[src/rtl/seq_mult.sv]
// Sequential shift-add multiplier: operands captured on start, product after WIDTH+1 cycles.
// Unsigned or two's-complement per operation; signed operands are reduced to magnitudes first.
module seq_mult #(
    parameter int WIDTH = 4
) (
    input  logic                 clk,
    input  logic                 rst,
    input  logic                 start,
    input  logic                 tc,
    input  logic [WIDTH-1:0]     A,
    input  logic [WIDTH-1:0]     B,
    output logic [2*WIDTH-1:0]   P,
    output logic                 busy,
    output logic                 done
);

    localparam int CW = $clog2(WIDTH + 1);

    typedef enum logic [1:0] {
        S_IDLE,
        S_RUN,
        S_DONE
    } state_e;

    state_e               state_q, state_d;
    logic [2*WIDTH-1:0]   acc_q, acc_d;
    logic [WIDTH-1:0]     mcand_q, mcand_d;
    logic [WIDTH-1:0]     mplier_q, mplier_d;
    logic                 neg_q, neg_d;
    logic [CW-1:0]        cnt_q, cnt_d;
    logic [2*WIDTH-1:0]   p_q, p_d;

    logic [WIDTH-1:0]     mag_a, mag_b;
    logic [WIDTH:0]       sum;

    // The most-negative operand negates to itself, which is its correct unsigned magnitude.
    assign mag_a = (tc && A[WIDTH-1]) ? -A : A;
    assign mag_b = (tc && B[WIDTH-1]) ? -B : B;

    // Upper-half add keeps the carry so the following right shift does not lose it.
    assign sum = {1'b0, acc_q[2*WIDTH-1:WIDTH]} + (mplier_q[0] ? {1'b0, mcand_q} : '0);

    always_comb begin
        state_d  = state_q;
        acc_d    = acc_q;
        mcand_d  = mcand_q;
        mplier_d = mplier_q;
        neg_d    = neg_q;
        cnt_d    = cnt_q;
        p_d      = p_q;

        case (state_q)
            S_IDLE: begin
                if (start) begin
                    state_d  = S_RUN;
                    mcand_d  = mag_a;
                    mplier_d = mag_b;
                    neg_d    = tc & (A[WIDTH-1] ^ B[WIDTH-1]);
                    acc_d    = '0;
                    cnt_d    = '0;
                end
            end
            S_RUN: begin
                // After the last bit one extra RUN cycle applies the sign and loads P.
                if (cnt_q != CW'(WIDTH)) begin
                    acc_d    = {sum, acc_q[WIDTH-1:1]};
                    mplier_d = mplier_q >> 1;
                    cnt_d    = cnt_q + CW'(1);
                end else begin
                    p_d     = neg_q ? -acc_q : acc_q;
                    state_d = S_DONE;
                end
            end
            S_DONE: begin
                state_d = S_IDLE;
            end
            default: begin
                state_d = S_IDLE;
            end
        endcase
    end

    always_ff @(posedge clk) begin
        if (rst) begin
            state_q  <= S_IDLE;
            acc_q    <= '0;
            mcand_q  <= '0;
            mplier_q <= '0;
            neg_q    <= 1'b0;
            cnt_q    <= '0;
            p_q      <= '0;
        end else begin
            state_q  <= state_d;
            acc_q    <= acc_d;
            mcand_q  <= mcand_d;
            mplier_q <= mplier_d;
            neg_q    <= neg_d;
            cnt_q    <= cnt_d;
            p_q      <= p_d;
        end
    end

    assign P    = p_q;
    assign busy = (state_q != S_IDLE);
    assign done = (state_q == S_DONE);

endmodule

[config.mk]
export PLATFORM = asap7
export DESIGN_NAME = seq_mult
export DESIGN_NICKNAME = d
export VERILOG_FILES = /design/src/rtl/seq_mult.sv
export SDC_FILE = /design/constraint.sdc
export NUM_CORES = 1
export LEC_CHECK = 0
export BUFFER_PORTS_ARGS = -buffer_cell BUFx2_ASAP7_75t_R
export CAP_MARGIN = 15
export CORE_ASPECT_RATIO = 0.8
export CORE_UTILIZATION = 50
export CORNER = TC
export CTS_CLUSTER_DIAMETER = 40
export DETAILED_ROUTE_END_ITERATION = 10
export PLACE_DENSITY = 0.75
export SYNTH_ARGS = -nofsm -noshare
export SYNTH_HDL_FRONTEND = slang
export SYNTH_SLANG_ARGS = --single-unit
export TNS_END_PERCENT = 30
[constraint.sdc]
# times in ps, capacitances in fF
create_clock -name clk -period 520 [get_ports clk]
set_input_delay 26 -clock clk [delete_from_list [all_inputs] [get_ports clk]]
set_output_delay 26 -clock clk [all_outputs]
set_load 2 [all_outputs]
[asap7_excerpts/config.mk]
# Some lines of asap7/config.mk
# The design's config.mk overrides what is set with ?=.
export DONT_USE_CELLS          = *x1p*_ASAP7* *xp*_ASAP7*
export DONT_USE_CELLS          += SDF* ICG*
export IO_PLACER_H             ?= M4
export IO_PLACER_V             ?= M5
export MIN_ROUTING_LAYER       ?= M2
export MIN_CLK_ROUTING_LAYER   ?= M4
export MAX_ROUTING_LAYER       ?= M7
[asap7_excerpts/tech.lef]
# Some lines of asap7/lef/asap7_tech_1x_201209.lef
LAYER M1
  TYPE ROUTING ;
  DIRECTION VERTICAL ;
  PITCH 0.036 ;
  WIDTH 0.018 ;
END M1
LAYER M2
  TYPE ROUTING ;
  DIRECTION HORIZONTAL ;
  WIDTH 0.018 ;
  PITCH 0.045 0.036 ;
END M2
LAYER M3
  TYPE ROUTING ;
  DIRECTION VERTICAL ;
  PITCH 0.036 ;
  WIDTH 0.018 ;
END M3
LAYER M4
  TYPE ROUTING ;
  DIRECTION HORIZONTAL ;
  PITCH 0.048 ;
  WIDTH 0.024 ;
END M4
LAYER M5
  TYPE ROUTING ;
  DIRECTION VERTICAL ;
  PITCH 0.048 ;
  WIDTH 0.024 ;
END M5
LAYER M6
  TYPE ROUTING ;
  DIRECTION HORIZONTAL ;
  PITCH 0.064 ;
  WIDTH 0.032 ;
END M6
LAYER M7
  TYPE ROUTING ;
  DIRECTION VERTICAL ;
  PITCH 0.064 ;
  WIDTH 0.032 ;
  TYPE ROUTING ;
  DIRECTION VERTICAL ;
END M7
# Some lines of asap7/lef/asap7sc7p5t_28_R_1x_220121a.lef
SITE asap7sc7p5t
  CLASS CORE ;
  SIZE 0.054 BY 0.270 ;
END asap7sc7p5t
[asap7_excerpts/setRC.tcl]
# Some lines of asap7/setRC.tcl
# kohm/um and fF/um, for estimates until the routed wires are extracted.
set_layer_rc -layer M2 -resistance 4.62311E-02 -capacitance 1.84542E-01
set_layer_rc -layer M3 -resistance 3.63251E-02 -capacitance 1.53955E-01
set_layer_rc -layer M4 -resistance 2.03083E-02 -capacitance 1.89434E-01
set_layer_rc -layer M5 -resistance 1.93005E-02 -capacitance 1.71593E-01
set_layer_rc -layer M6 -resistance 1.18619E-02 -capacitance 1.76146E-01
set_layer_rc -layer M7 -resistance 1.25311E-02 -capacitance 1.47030E-01
set_wire_rc -signal -resistance 3.23151E-02 -capacitance 1.73323E-01
set_wire_rc -clock -resistance 5.13971E-02 -capacitance 1.44549E-01
[asap7_excerpts/cells.lib]
/* Excerpt of the cell library that the flow read, with its values unchanged. It holds, for a
   selection of cell families, the type with the most total area after synthesis (run 1). Some cells
   of the worst setup path after synthesis (run 1) are included. Some of that path's arcs have their
   delay table, in full. Where several tables fit an arc's edges, the slowest sets its delay; tables
   that set no delay on this path are left out. Units and nominal conditions, the same in each file,
   are given once. Other cells, attributes and tables are omitted. */
/* asap7/lib/NLDM/asap7sc7p5t_INVBUF_RVT_TT_nldm_220122.lib.gz */
library (asap7sc7p5t_INVBUF_RVT_TT_nldm_211120) {
  delay_model : table_lookup;
  capacitive_load_unit (1,ff);
  leakage_power_unit : "1pW";
  time_unit : "1ps";
  voltage_unit : "1V";
  nom_temperature : 25;
  nom_voltage : 0.7;
  operating_conditions (PVT_0P7V_25C) {
    process : 1;
    temperature : 25;
    voltage : 0.7;
  }
  lu_table_template (delay_template_7x7_x1) {
    variable_1 : input_net_transition;
    variable_2 : total_output_net_capacitance;
  }
  cell (INVx1_ASAP7_75t_R) {
    area : 0.04374;
    pin (Y) {
      direction : output;
      function : "!A";
      max_capacitance : 46.08;
      timing () {
        related_pin : "A";
        timing_sense : negative_unate;
        timing_type : combinational;
        cell_fall (delay_template_7x7_x1) {
          index_1 ("5, 10, 20, 40, 80, 160, 320");
          index_2 ("0.72, 1.44, 2.88, 5.76, 11.52, 23.04, 46.08");
          values ( \
            "6.00518, 8.39622, 13.0781, 22.4237, 41.1426, 78.379, 153.031", \
            "7.71302, 10.1596, 14.8368, 24.1492, 42.761, 80.0613, 154.617", \
            "10.1061, 13.3743, 18.4017, 27.697, 46.399, 83.5346, 158.105", \
            "13.269, 17.8226, 24.5832, 35.049, 53.655, 90.7296, 165.181", \
            "17.3575, 23.7179, 33.1966, 47.1425, 68.0362, 105.158, 179.514", \
            "22.5185, 31.2389, 44.3655, 63.7283, 92.1292, 134.491, 208.906", \
            "28.6074, 40.4989, 58.5851, 85.3283, 124.678, 182.428, 267.697" \
          );
        }
      }
    }
    pin (A) {
      direction : input;
      capacitance : 0.619928;
    }
  }
}
/* asap7/lib/NLDM/asap7sc7p5t_OA_RVT_TT_nldm_211120.lib.gz */
library (asap7sc7p5t_OA_RVT_TT_nldm_211120) {
  cell (OA211x2_ASAP7_75t_R) {
    area : 0.11664;
    leakage_power () {
      value : 158.446;
    }
    pin (Y) {
      direction : output;
      function : "(A1 * B * C) + (A2 * B * C)";
      max_capacitance : 92.16;
    }
    pin (A1) {
      direction : input;
      capacitance : 0.488092;
    }
    pin (A2) {
      direction : input;
      capacitance : 0.516908;
    }
    pin (B) {
      direction : input;
      capacitance : 0.393812;
    }
    pin (C) {
      direction : input;
      capacitance : 0.404454;
    }
  }
}
/* asap7/lib/NLDM/asap7sc7p5t_SEQ_RVT_TT_nldm_220123.lib */
library (asap7sc7p5t_SEQ_RVT_TT_nldm_220123) {
  cell (DFFHQNx1_ASAP7_75t_R) {
    area : 0.2916;
    leakage_power () {
      value : 229.737;
    }
    pin (QN) {
      direction : output;
      function : "IQN";
      max_capacitance : 46.08;
    }
    pin (CLK) {
      direction : input;
      capacitance : 0.474736;
    }
    pin (D) {
      direction : input;
      capacitance : 0.558822;
    }
    ff (IQN,IQNN) {
      clocked_on : "CLK";
      next_state : "!D";
    }
  }
}
/* asap7/lib/NLDM/asap7sc7p5t_SIMPLE_RVT_TT_nldm_211120.lib.gz */
library (asap7sc7p5t_SIMPLE_RVT_TT_nldm_211120) {
  lu_table_template (delay_template_7x7_x1) {
    variable_1 : input_net_transition;
    variable_2 : total_output_net_capacitance;
  }
  cell (MAJx2_ASAP7_75t_R) {
    area : 0.13122;
    pin (Y) {
      direction : output;
      function : "(A * B) + (A * C) + (B * C)";
      max_capacitance : 92.16;
      timing () {
        related_pin : "B";
        timing_sense : positive_unate;
        timing_type : combinational;
        when : "(A * !C)";
        cell_fall (delay_template_7x7_x1) {
          index_1 ("5, 10, 20, 40, 80, 160, 320");
          index_2 ("1.44, 2.88, 5.76, 11.52, 23.04, 46.08, 92.16");
          values ( \
            "28.8012, 32.3722, 38.2304, 48.3597, 67.5584, 105.135, 180.115", \
            "30.0262, 33.5623, 39.4097, 49.5988, 68.7422, 106.355, 181.335", \
            "32.8872, 36.4411, 42.274, 52.4747, 71.6122, 109.257, 184.234", \
            "39.22, 42.7396, 48.5656, 58.7827, 77.9206, 115.553, 190.526", \
            "49.059, 52.7693, 58.7839, 69.1633, 88.3922, 126.053, 201.016", \
            "62.7724, 66.7788, 72.9713, 83.4995, 102.873, 140.833, 215.784", \
            "81.632, 86.1535, 92.906, 103.718, 123.07, 160.8, 236.176" \
          );
        }
      }
    }
    pin (A) {
      direction : input;
      capacitance : 0.597618;
    }
    pin (B) {
      direction : input;
      capacitance : 1.12771;
    }
    pin (C) {
      direction : input;
      capacitance : 0.95901;
    }
  }
  cell (NAND2x1_ASAP7_75t_R) {
    area : 0.08748;
    leakage_power () {
      value : 91.2355;
    }
    pin (Y) {
      direction : output;
      function : "(!A) + (!B)";
      max_capacitance : 46.08;
    }
    pin (A) {
      direction : input;
      capacitance : 0.990183;
    }
    pin (B) {
      direction : input;
      capacitance : 0.990331;
    }
  }
  cell (XNOR2x2_ASAP7_75t_R) {
    area : 0.16038;
    leakage_power () {
      value : 236.537;
    }
    pin (Y) {
      direction : output;
      function : "(A * B) + (!A * !B)";
      max_capacitance : 92.16;
    }
    pin (A) {
      direction : input;
      capacitance : 0.972655;
    }
    pin (B) {
      direction : input;
      capacitance : 0.940348;
    }
  }
}
Yosys cells after proc, flatten, opt, wreduce, memory -nomap -nowiden:

Cells that the tools add are included.
Widths: inputs -> output; s select.

* bits in registers: 30
* bits of input ports: 12
* output and inout port bits: 10
* word-level logic and storage cells: 46

* $add $sub $neg: 5
* eq/ne operators: 6
* muxes and demuxes: 16
* bitwise logic cells: 3
* reductions and logical operators: 9

Operators by type and width (count)
* $mux 8: 3
* $mux 4: 5
* $pmux 8 s2: 1
* $neg 4->4: 2
* $neg 8->8: 1
* $pmux 4 s2: 1
* $mux 3: 2
* $ne 2x2->1 const B: 3
* $pmux 3 s2: 1
* $reduce_and 2->1: 3
* $add 4x4->5: 1
* $mux 2: 2
* $pmux 2 s2: 1
* $reduce_bool 2->1: 2
* $add 3x1->3 const B: 1
* $ne 3x3->1 const B: 1
* $reduce_and 3->1: 1
* $eq 2x1->1 const B: 1
* $eq 2x2->1 const B: 1
* $logic_and 1x1->1: 2
* $logic_not 2->1: 1
* $and 1x1->1: 1
* $not 1->1: 1
* $xor 1x1->1: 1

Logic depth before layout (Yosys ltp):

Gate-level depths: netlist (run 1).

* word-level depth: 4
* depth in mapped cells: 7

Worst setup path before layout (run 1):

Ideal clock, no wire load.

* path kind: register -> register
* start: register acc_q[4]
* end: register acc_q[7]
* arrival time: 231.8 ps
* slack: 267.0 ps
* cell stages (with the launch flop): 7
* path buffers: 0
* period minus slack after synthesis: 253.0 ps
* cells stage by stage: DFFHQNx1 -> OR3x1 -> FAx1 -> INVx1 -> MAJx2 -> MAJx2 -> OAI22x1

* longest elaborated chain between the ends: 3

RTL lines
* start, declared: line 26 `logic [2*WIDTH-1:0] acc_q, acc_d;`
* start signal, assigned: line 86 `acc_q <= '0;`
* start signal, assigned: line 94 `acc_q <= acc_d;`
* $add 4x4->5: line 41 `assign sum = {1'b0, acc_q[2*WIDTH-1:WIDTH]} + (mplier_q[0] ? {1'b0, mcand_q} : '0);`
* $mux 8: line 65 `if (cnt_q != CW'(WIDTH)) begin`
* $pmux 8 s2: line 52 `case (state_q)`

Every way passes these cells. The select of a mux whose other input is x is not followed.
A chain may end at the register's enable or synchronous reset.

Worst setup path in the final report (run 1):

* start: register state_q[1]
* end: register p_q[6] (netlist: P[6])

* longest elaborated chain between the ends: 2

RTL lines
* start, declared: line 25 `state_e state_q, state_d;`
* start signal, assigned: line 93 `state_q <= state_d;`
* $eq 2x1->1: line 52
* $reduce_and 2->1 (no source line)
* end signal, assigned: line 99 `p_q <= p_d;`
* end, declared: line 31 `logic [2*WIDTH-1:0] p_q, p_d;`

Every way passes these cells.

Use of the excerpt's cells after synthesis (run 1):

Cells by type
* DFFHQNx1: count 30, area 8.748 µm²
* XNOR2x2: count 10, area 1.604 µm²
* OA211x2: count 12, area 1.400 µm²
* NAND2x1: count 15, area 1.312 µm²
* INVx1: count 21, area 0.919 µm²
* MAJx2: count 2, area 0.262 µm²
* other types (31): count 105, area 11.197 µm²
* total: count 195, area 25.442 µm²

Worst setup path after synthesis (run 1), arc by arc:

Ideal clock, no wire load.

* path kind: register -> register
* launch clock arrival: 0.0 ps

Arc by arc
* DFFHQNx1: pins CLK to QN, edge in and out rise to fall, slew at the input 0.0 ps, fanout 6, output load 3.86 fF, arc delay 61.4 ps, arrival at the output 61.4 ps
* OR3x1: pins C to Y, edge in and out fall to fall, slew at the input 41.1 ps, fanout 3, output load 3.01 fF, arc delay 45.1 ps, arrival at the output 106.5 ps
* FAx1: pins B to CON, edge in and out fall to rise, slew at the input 27.2 ps, fanout 2, output load 1.56 fF, arc delay 34.3 ps, arrival at the output 140.8 ps
* INVx1: pins A to Y, edge in and out rise to fall, slew at the input 53.6 ps, fanout 1, output load 1.13 fF, arc delay 17.6 ps, arrival at the output 158.4 ps
* MAJx2: pins B to Y, edge in and out fall to fall, slew at the input 19.6 ps, fanout 1, output load 0.96 fF, arc delay 31.6 ps, arrival at the output 189.9 ps
* MAJx2: pins C to Y, edge in and out fall to fall, slew at the input 11.5 ps, fanout 1, output load 1.11 fF, arc delay 28.3 ps, arrival at the output 218.3 ps
* OAI22x1: pins B2 to Y, edge in and out fall to rise, slew at the input 11.8 ps, fanout 1, output load 0.56 fF, arc delay 13.6 ps, arrival at the output 231.8 ps

* arrival time: 231.8 ps
* data required time: 498.8 ps
* slack: 267.0 ps

==> results of run 1 <==
## final timing paths
check | depth (start not counted) | start | to | slack (ps)
worst min register to register | 1 | mplier_q[2] | mplier_q[2] | 53
worst min-delay path | 2 | A[0] | mcand_q[0] | 10
worst max-delay path | 4 | state_q[1] | P[6] | 223
worst max register to register | 4 | state_q[1] | P[6] | 223
## area by class of cell
class	instances	area, µm²	area share [%]
clock buffers	7	0.7727	2.758
inverters	24	1.108	3.954
multi-input cells	130	14.45	51.56
flip-flops and latches	30	8.748	31.22
well taps	46	1.341	4.787
repair buffers	22	1.604	5.723
## sequential cells by signal (all words and copies together) (netlist names)
register  cells
mplier_q      4
acc_q         8
state_q       2
neg_q         1
mcand_q       4
P             8
cnt_q         3
## where the power goes
group          total, mW  internal [mW]  switching, mW
Combinational     0.0174        0.00890        0.00849
Sequential        0.0739         0.0705        0.00344
Clock             0.0485         0.0258         0.0227
## cells in the mapped netlist (all sizes together) (5+ instances only)
cell	count	area, µm²
BUF	11	1.137
OR2	5	0.4374
OA211	12	1.400
AO21	13	1.137
OR3	8	0.6998
OAI22	6	0.8748
DFFHQN	30	8.748
NOR2	5	0.4374
INV	24	1.108
AND3	10	0.8748
XNOR2	10	1.604
XOR2	5	0.8019
NAND2	16	1.458
OA21	7	0.7144
## metal layers
layer	wire, µm	share of wire (%)
M5	10	2.6
M6	0	0
M7	0	0
M4	32	8.2
M3	180	46
M2	169	43
## logic make-up after synthesis
logic type	Yosys count	synth area share, %
XOR/XNOR	15	9.456
AND/OR/NAND/NOR	64	24.07
AO/OA/AOI/OAI	48	21.43
flip-flops	30	34.38
adder cells (fa/ha/maj)	3	1.834
buffers and inverters	35	8.825
## per-stage QoR
| stage | std cells | instance area (µm²) | hold slack (ps) | worst slack, ps |
|---|---|---|---|---|
| after floorplan | 195 | 25.44 | 45.40 | 267.0 |
| after global placement | 251 | 27.18 | 51.10 | 232.9 |
| after detailed placement | 251 | 27.18 | 52.11 | 227.7 |
| after CTS | 259 | 28.02 | 8.200 | 225.6 |
| after global routing | 259 | 28.02 | 6.273 | 213.6 |
| final | 259 | 28.02 | 9.799 | 223.3 |
## timing repair
action	4_1_cts	5_1_grt
hold buffers	1	0
gates resized for setup	0	0
hold endpoints to repair	1	0
## worst max-delay path, delay by kind of cell (launching register included)
family,cells,cell delay (ps)
DFF,1,100
AOI/OAI and AO/OA,1,30
buffers and inverters,1,24
and+or+nand+nor,2,126
==> summary.md, run 1 <==
| Metric | Value |
|---|---|
| Status | finished, final reports clean |
| CP Capture Type | flop |
| Peak VDD IR | 2.049 mV |
| Number of clock buffers inserted by TritonCTS | 5 |
| Post-Syn Area | 25.44 µm² |
| Antenna viol nets, final | 0 |
| Required time at the worst-slack endpoint | 557 ps |
| RSZ-0062 raised after global routing | no |
| Clock-pin transition on the worst setup and hold timing paths | 29 ps |
| Main synth FF type | DFFHQNx1 |
| CP Cell Sequence | INVx2 -> OR5x1 -> NAND2x1 -> OA211x2 |
| Vias in the first global route | 1588 |
| M4 Use GR | 2.865% |
| Area Growth Syn to Fin | 10.14% |
| Nets@finish | 226 |
| Chip width | 9.975 µm |
| Slew headroom | 59.03% |
| Postcts setup bufs | 0 |
| Buffers on Ports | 21 |
| Starting Density | 51.61% |
| Mapped Cells | 195 |
| DP HPWL | 303 µm |
| DR iter-0 viols | 43 |
| CTS tree | built |
| Pin count of the biggest net entering global routing | 18 |
| Worst Hold Class | input pin to flop |
| Crit-path slowest cell | OR5x1 |
| Clock buffer depth | 2 |
| Asr flop ratio synth | 0% |
| First-pass GRT wire length | 664 µm |
| Mean Syn Cell Area | 0.1305 µm² |
| Die area | 83.59 µm² |
| Min cycle time layout | 296.7 ps |
| Slew @ Worst Pin | 131.1 ps |
| Io pins | 22 |
| Crit path kind | flop to flop |
| Synth Net Count | 208 |
| Routability congestion estimate | 0.4958 |
| Most common cell after layout, fill and taps aside | DFFHQNx1 |
| Core Box Area | 49.30 µm² |
| Number of DRC violations after detailed routing | 0 |
| CP Max Fanout | 16 |
| Worst EP arrival | 334 ps |
| Rows | 23 |
| Setup TNS | 0 ps |
| Initial DRT Pass Iterations | 2 |
| Gr busiest metal | M2 |
| Yosys warning total | 1 |
| Inserted Diodes | 0 |
| Util after Layout | 56.85% |
| GR Util M2 | 13.46% |
| Gr ovfl total | 0 |
| Chip Height | 8.380 µm |
| WL final | 392 µm |
| Routed WL per cell | 1.514 µm |
| Crit path largest cell delay | 100 ps |
| Max Cap Viol | 0 |
| Fmax | 3370 MHz |
| Synth Register Bits | 30 |
| GRT Overall Usage | 6.198% |
| Layout cell share with drive strength beyond 1 | 38.03% |
| Commonest non-fill, non-tap cells in the layout | DFFHQNx1, BUFx2, INVx1, NAND2x1, AO21x1 |
| Leak | 25.29 nW |
| Setup Viol. Count Final | 0 |
| Startpoint types | flop |
| CTS root buf | BUFx2 |
| Via count | 1685 |
| PwrDens | 4990 nW/µm² |
| H-tree depth | 2 |
| Pins Over Slew Limit | 0 |
| Layout Skew | 4.281 ps |
| Fin crit share | 57.06% |
| Final hold vios | 0 |
| Pwr Total | 139.8 µW |
| Clock sinks | 30 |
| Fillers | 292 |
| Clock Latency Late Sink | 50 ps |
| Seq/Total Area, Yosys | 34.38% |
| GRT M3 Usage | 11.57% |
| Routed vias/inst | 6.506 |
| Post-synth cell types | 37 |
(Power assumes the default switching activity.)
==> run 2: changes to the inputs <==
==> constraint.sdc (replaced) <==
# times in ps, capacitances in fF
create_clock -name clk -period 280 [get_ports clk]
set_input_delay 14 -clock clk [delete_from_list [all_inputs] [get_ports clk]]
set_output_delay 14 -clock clk [all_outputs]
set_load 2 [all_outputs]
==> run 2 against run 1 <==
  * Register-to-register slack worse by 200 ps
  * Routed wire length decreased by 1.3%
  * Die area unchanged
==> summary.md, run 2 (synthesis gave the netlist of run 1 again) <==
| Metric | Value |
|---|---|
| FF-to-FF End | acc_q[7] |
| Hold path endpoint | mcand_q[3] |
| Worst hold path stage count | 3 |
| Postcts setup bufs | 0 |
| Dpl cell area | 27.79 µm² |
| Nets@finish | 235 |
| Required time at the worst-slack endpoint | 315 ps |
| Die area | 83.59 µm² |
| Worst EP arrival | 289 ps |
| Pins Over Slew Limit | 0 |
| Gates resized, CTS repair | 0 |
| Status | finished, final reports clean |
| Worst Hold Class | input pin to flop |
| PwrDens | 8408 nW/µm² |
| Antenna viol nets, final | 0 |
| Clock sinks | 30 |
| WL final | 387 µm |
| Core Box Area | 49.30 µm² |
| First-pass GRT wire length | 672 µm |
| Clock buffer depth | 2 |
| RSZ-0062 raised after global routing | no |
| Crit path kind | flop to flop |
| Pwr Total | 240.2 µW |
| Initial DRT Pass Iterations | 2 |
| Layout cell share with drive strength beyond 1 | 40.54% |
| Commonest non-fill, non-tap cells in the layout | DFFHQNx1, BUFx2, INVx1, NAND2x1, AO21x1 |
| Worst reg2reg setup slack | 27 ps |
| Inserted Diodes | 0 |
| Slew headroom | 74.55% |
| DR iter-0 viols | 62 |
| Chip Height | 8.380 µm |
| Routed WL per cell | 1.444 µm |
| Routed vias/inst | 6.373 |
| Most common cell after layout, fill and taps aside | DFFHQNx1 |
| CTS tree | built |
| Leak | 26.14 nW |
| Final hold vios | 0 |
| CTS Hold Bufs | 3 |
| Max Cap Viol | 0 |
| Final Non-Filler Cells | 268 |
| Worst slack, placed | 30.38 ps |
| Starting Density | 51.61% |
| CP Max Fanout | 10 |
| Pin count of the biggest net entering global routing | 17 |
| Number of DRC violations after detailed routing | 0 |
| Min-delay src | A[3] |
| CTS root buf | BUFx2 |
| CP Capture Type | flop |
| Area Growth Syn to Fin | 12.26% |
| Clock Latency Late Sink | 51 ps |
| Placed insts | 258 |
| Via count | 1708 |
| Setup Viol. Count Final | 0 |
| DP HPWL | 294.4 µm |
| GRT Overall Usage | 6.182% |
| Rows | 23 |
| Number of clock buffers inserted by TritonCTS | 5 |
| Peak VDD IR | 2.399 mV |
| Min cycle time layout | 253.4 ps |
| Gr ovfl total | 0 |
| Clock-pin transition on the worst setup and hold timing paths | 27 ps |
| Util after Layout | 57.94% |
| Fmax | 3946 MHz |
| Worst R2R Start | mplier_q[0] |
| Fin crit share | 90.51% |
| Slew @ Worst Pin | 81.45 ps |
| Reg2reg path depth | 7 |
| Chip width | 9.975 µm |
| Startpoint types | flop |
| Io pins | 22 |
| Layout Skew | 5.031 ps |
| Post-route setup slack | 26.58 ps |
| Worst hold margin | 3.156 ps |
| Vias in the first global route | 1624 |
| Post-route cell area | 28.56 µm² |
| Buffers on Ports | 21 |
| Setup TNS | 0 ps |
| H-tree depth | 2 |
| Routability congestion estimate | 0.4876 |
run 2: changes by cell type in the layout (fill, tap and decap cells not counted), sizes merged:
| cell | change |
|---|---|
| INV | +1 |
| BUF | +8 |
run 2: worst max path at each step:
stage	start	cells past startpoint	end	slack, ps
4_1_cts	mplier_q[0]	7	acc_q[7]	27
2_1_floorplan	acc_q[4]	6	acc_q[7]	27
3_5_place_dp	mplier_q[0]	7	acc_q[7]	30
5_1_grt	mplier_q[0]	7	acc_q[7]	23
3_3_place_gp	mplier_q[0]	6	acc_q[5]	34
6_report	mplier_q[0]	7	acc_q[7]	27
run 2: area by class of cell:
cell class                 instances  area [µm²]
clock buffer                       6      0.4811
clock inverter                     1     0.07290
fill                             288       20.73
inverter                          24       1.108
multi-input combinational        130       14.45
sequential                        30       8.748
tap                               46       1.341
timing repair buffer              31       2.362
run 2: worst max-delay path, cell delays in order (launching register included):
cell and delay [ps]:
DFFHQNx1 57, BUFx3 31, OR2x2 28, FAx1 29, INVx1 19, MAJx2 32
MAJx2 29, OAI22x1 14
run 2: power breakdown:
group / internal [mW] / switching [mW] / total [mW]
sequential: 0.131 / 0.00451 / 0.135
combinational: 0.0184 / 0.0180 / 0.0363
clock: 0.0261 / 0.0423 / 0.0685
run 2: metal layers:
layer	up-vias	wire (µm)	global-route usage, %
M7	-	0	0
M6	0	0	0
M5	0	10	2.475
M4	9	27	2.525
M3	50	174	11.61
M2	918	175	13.74
M1	731	-	-
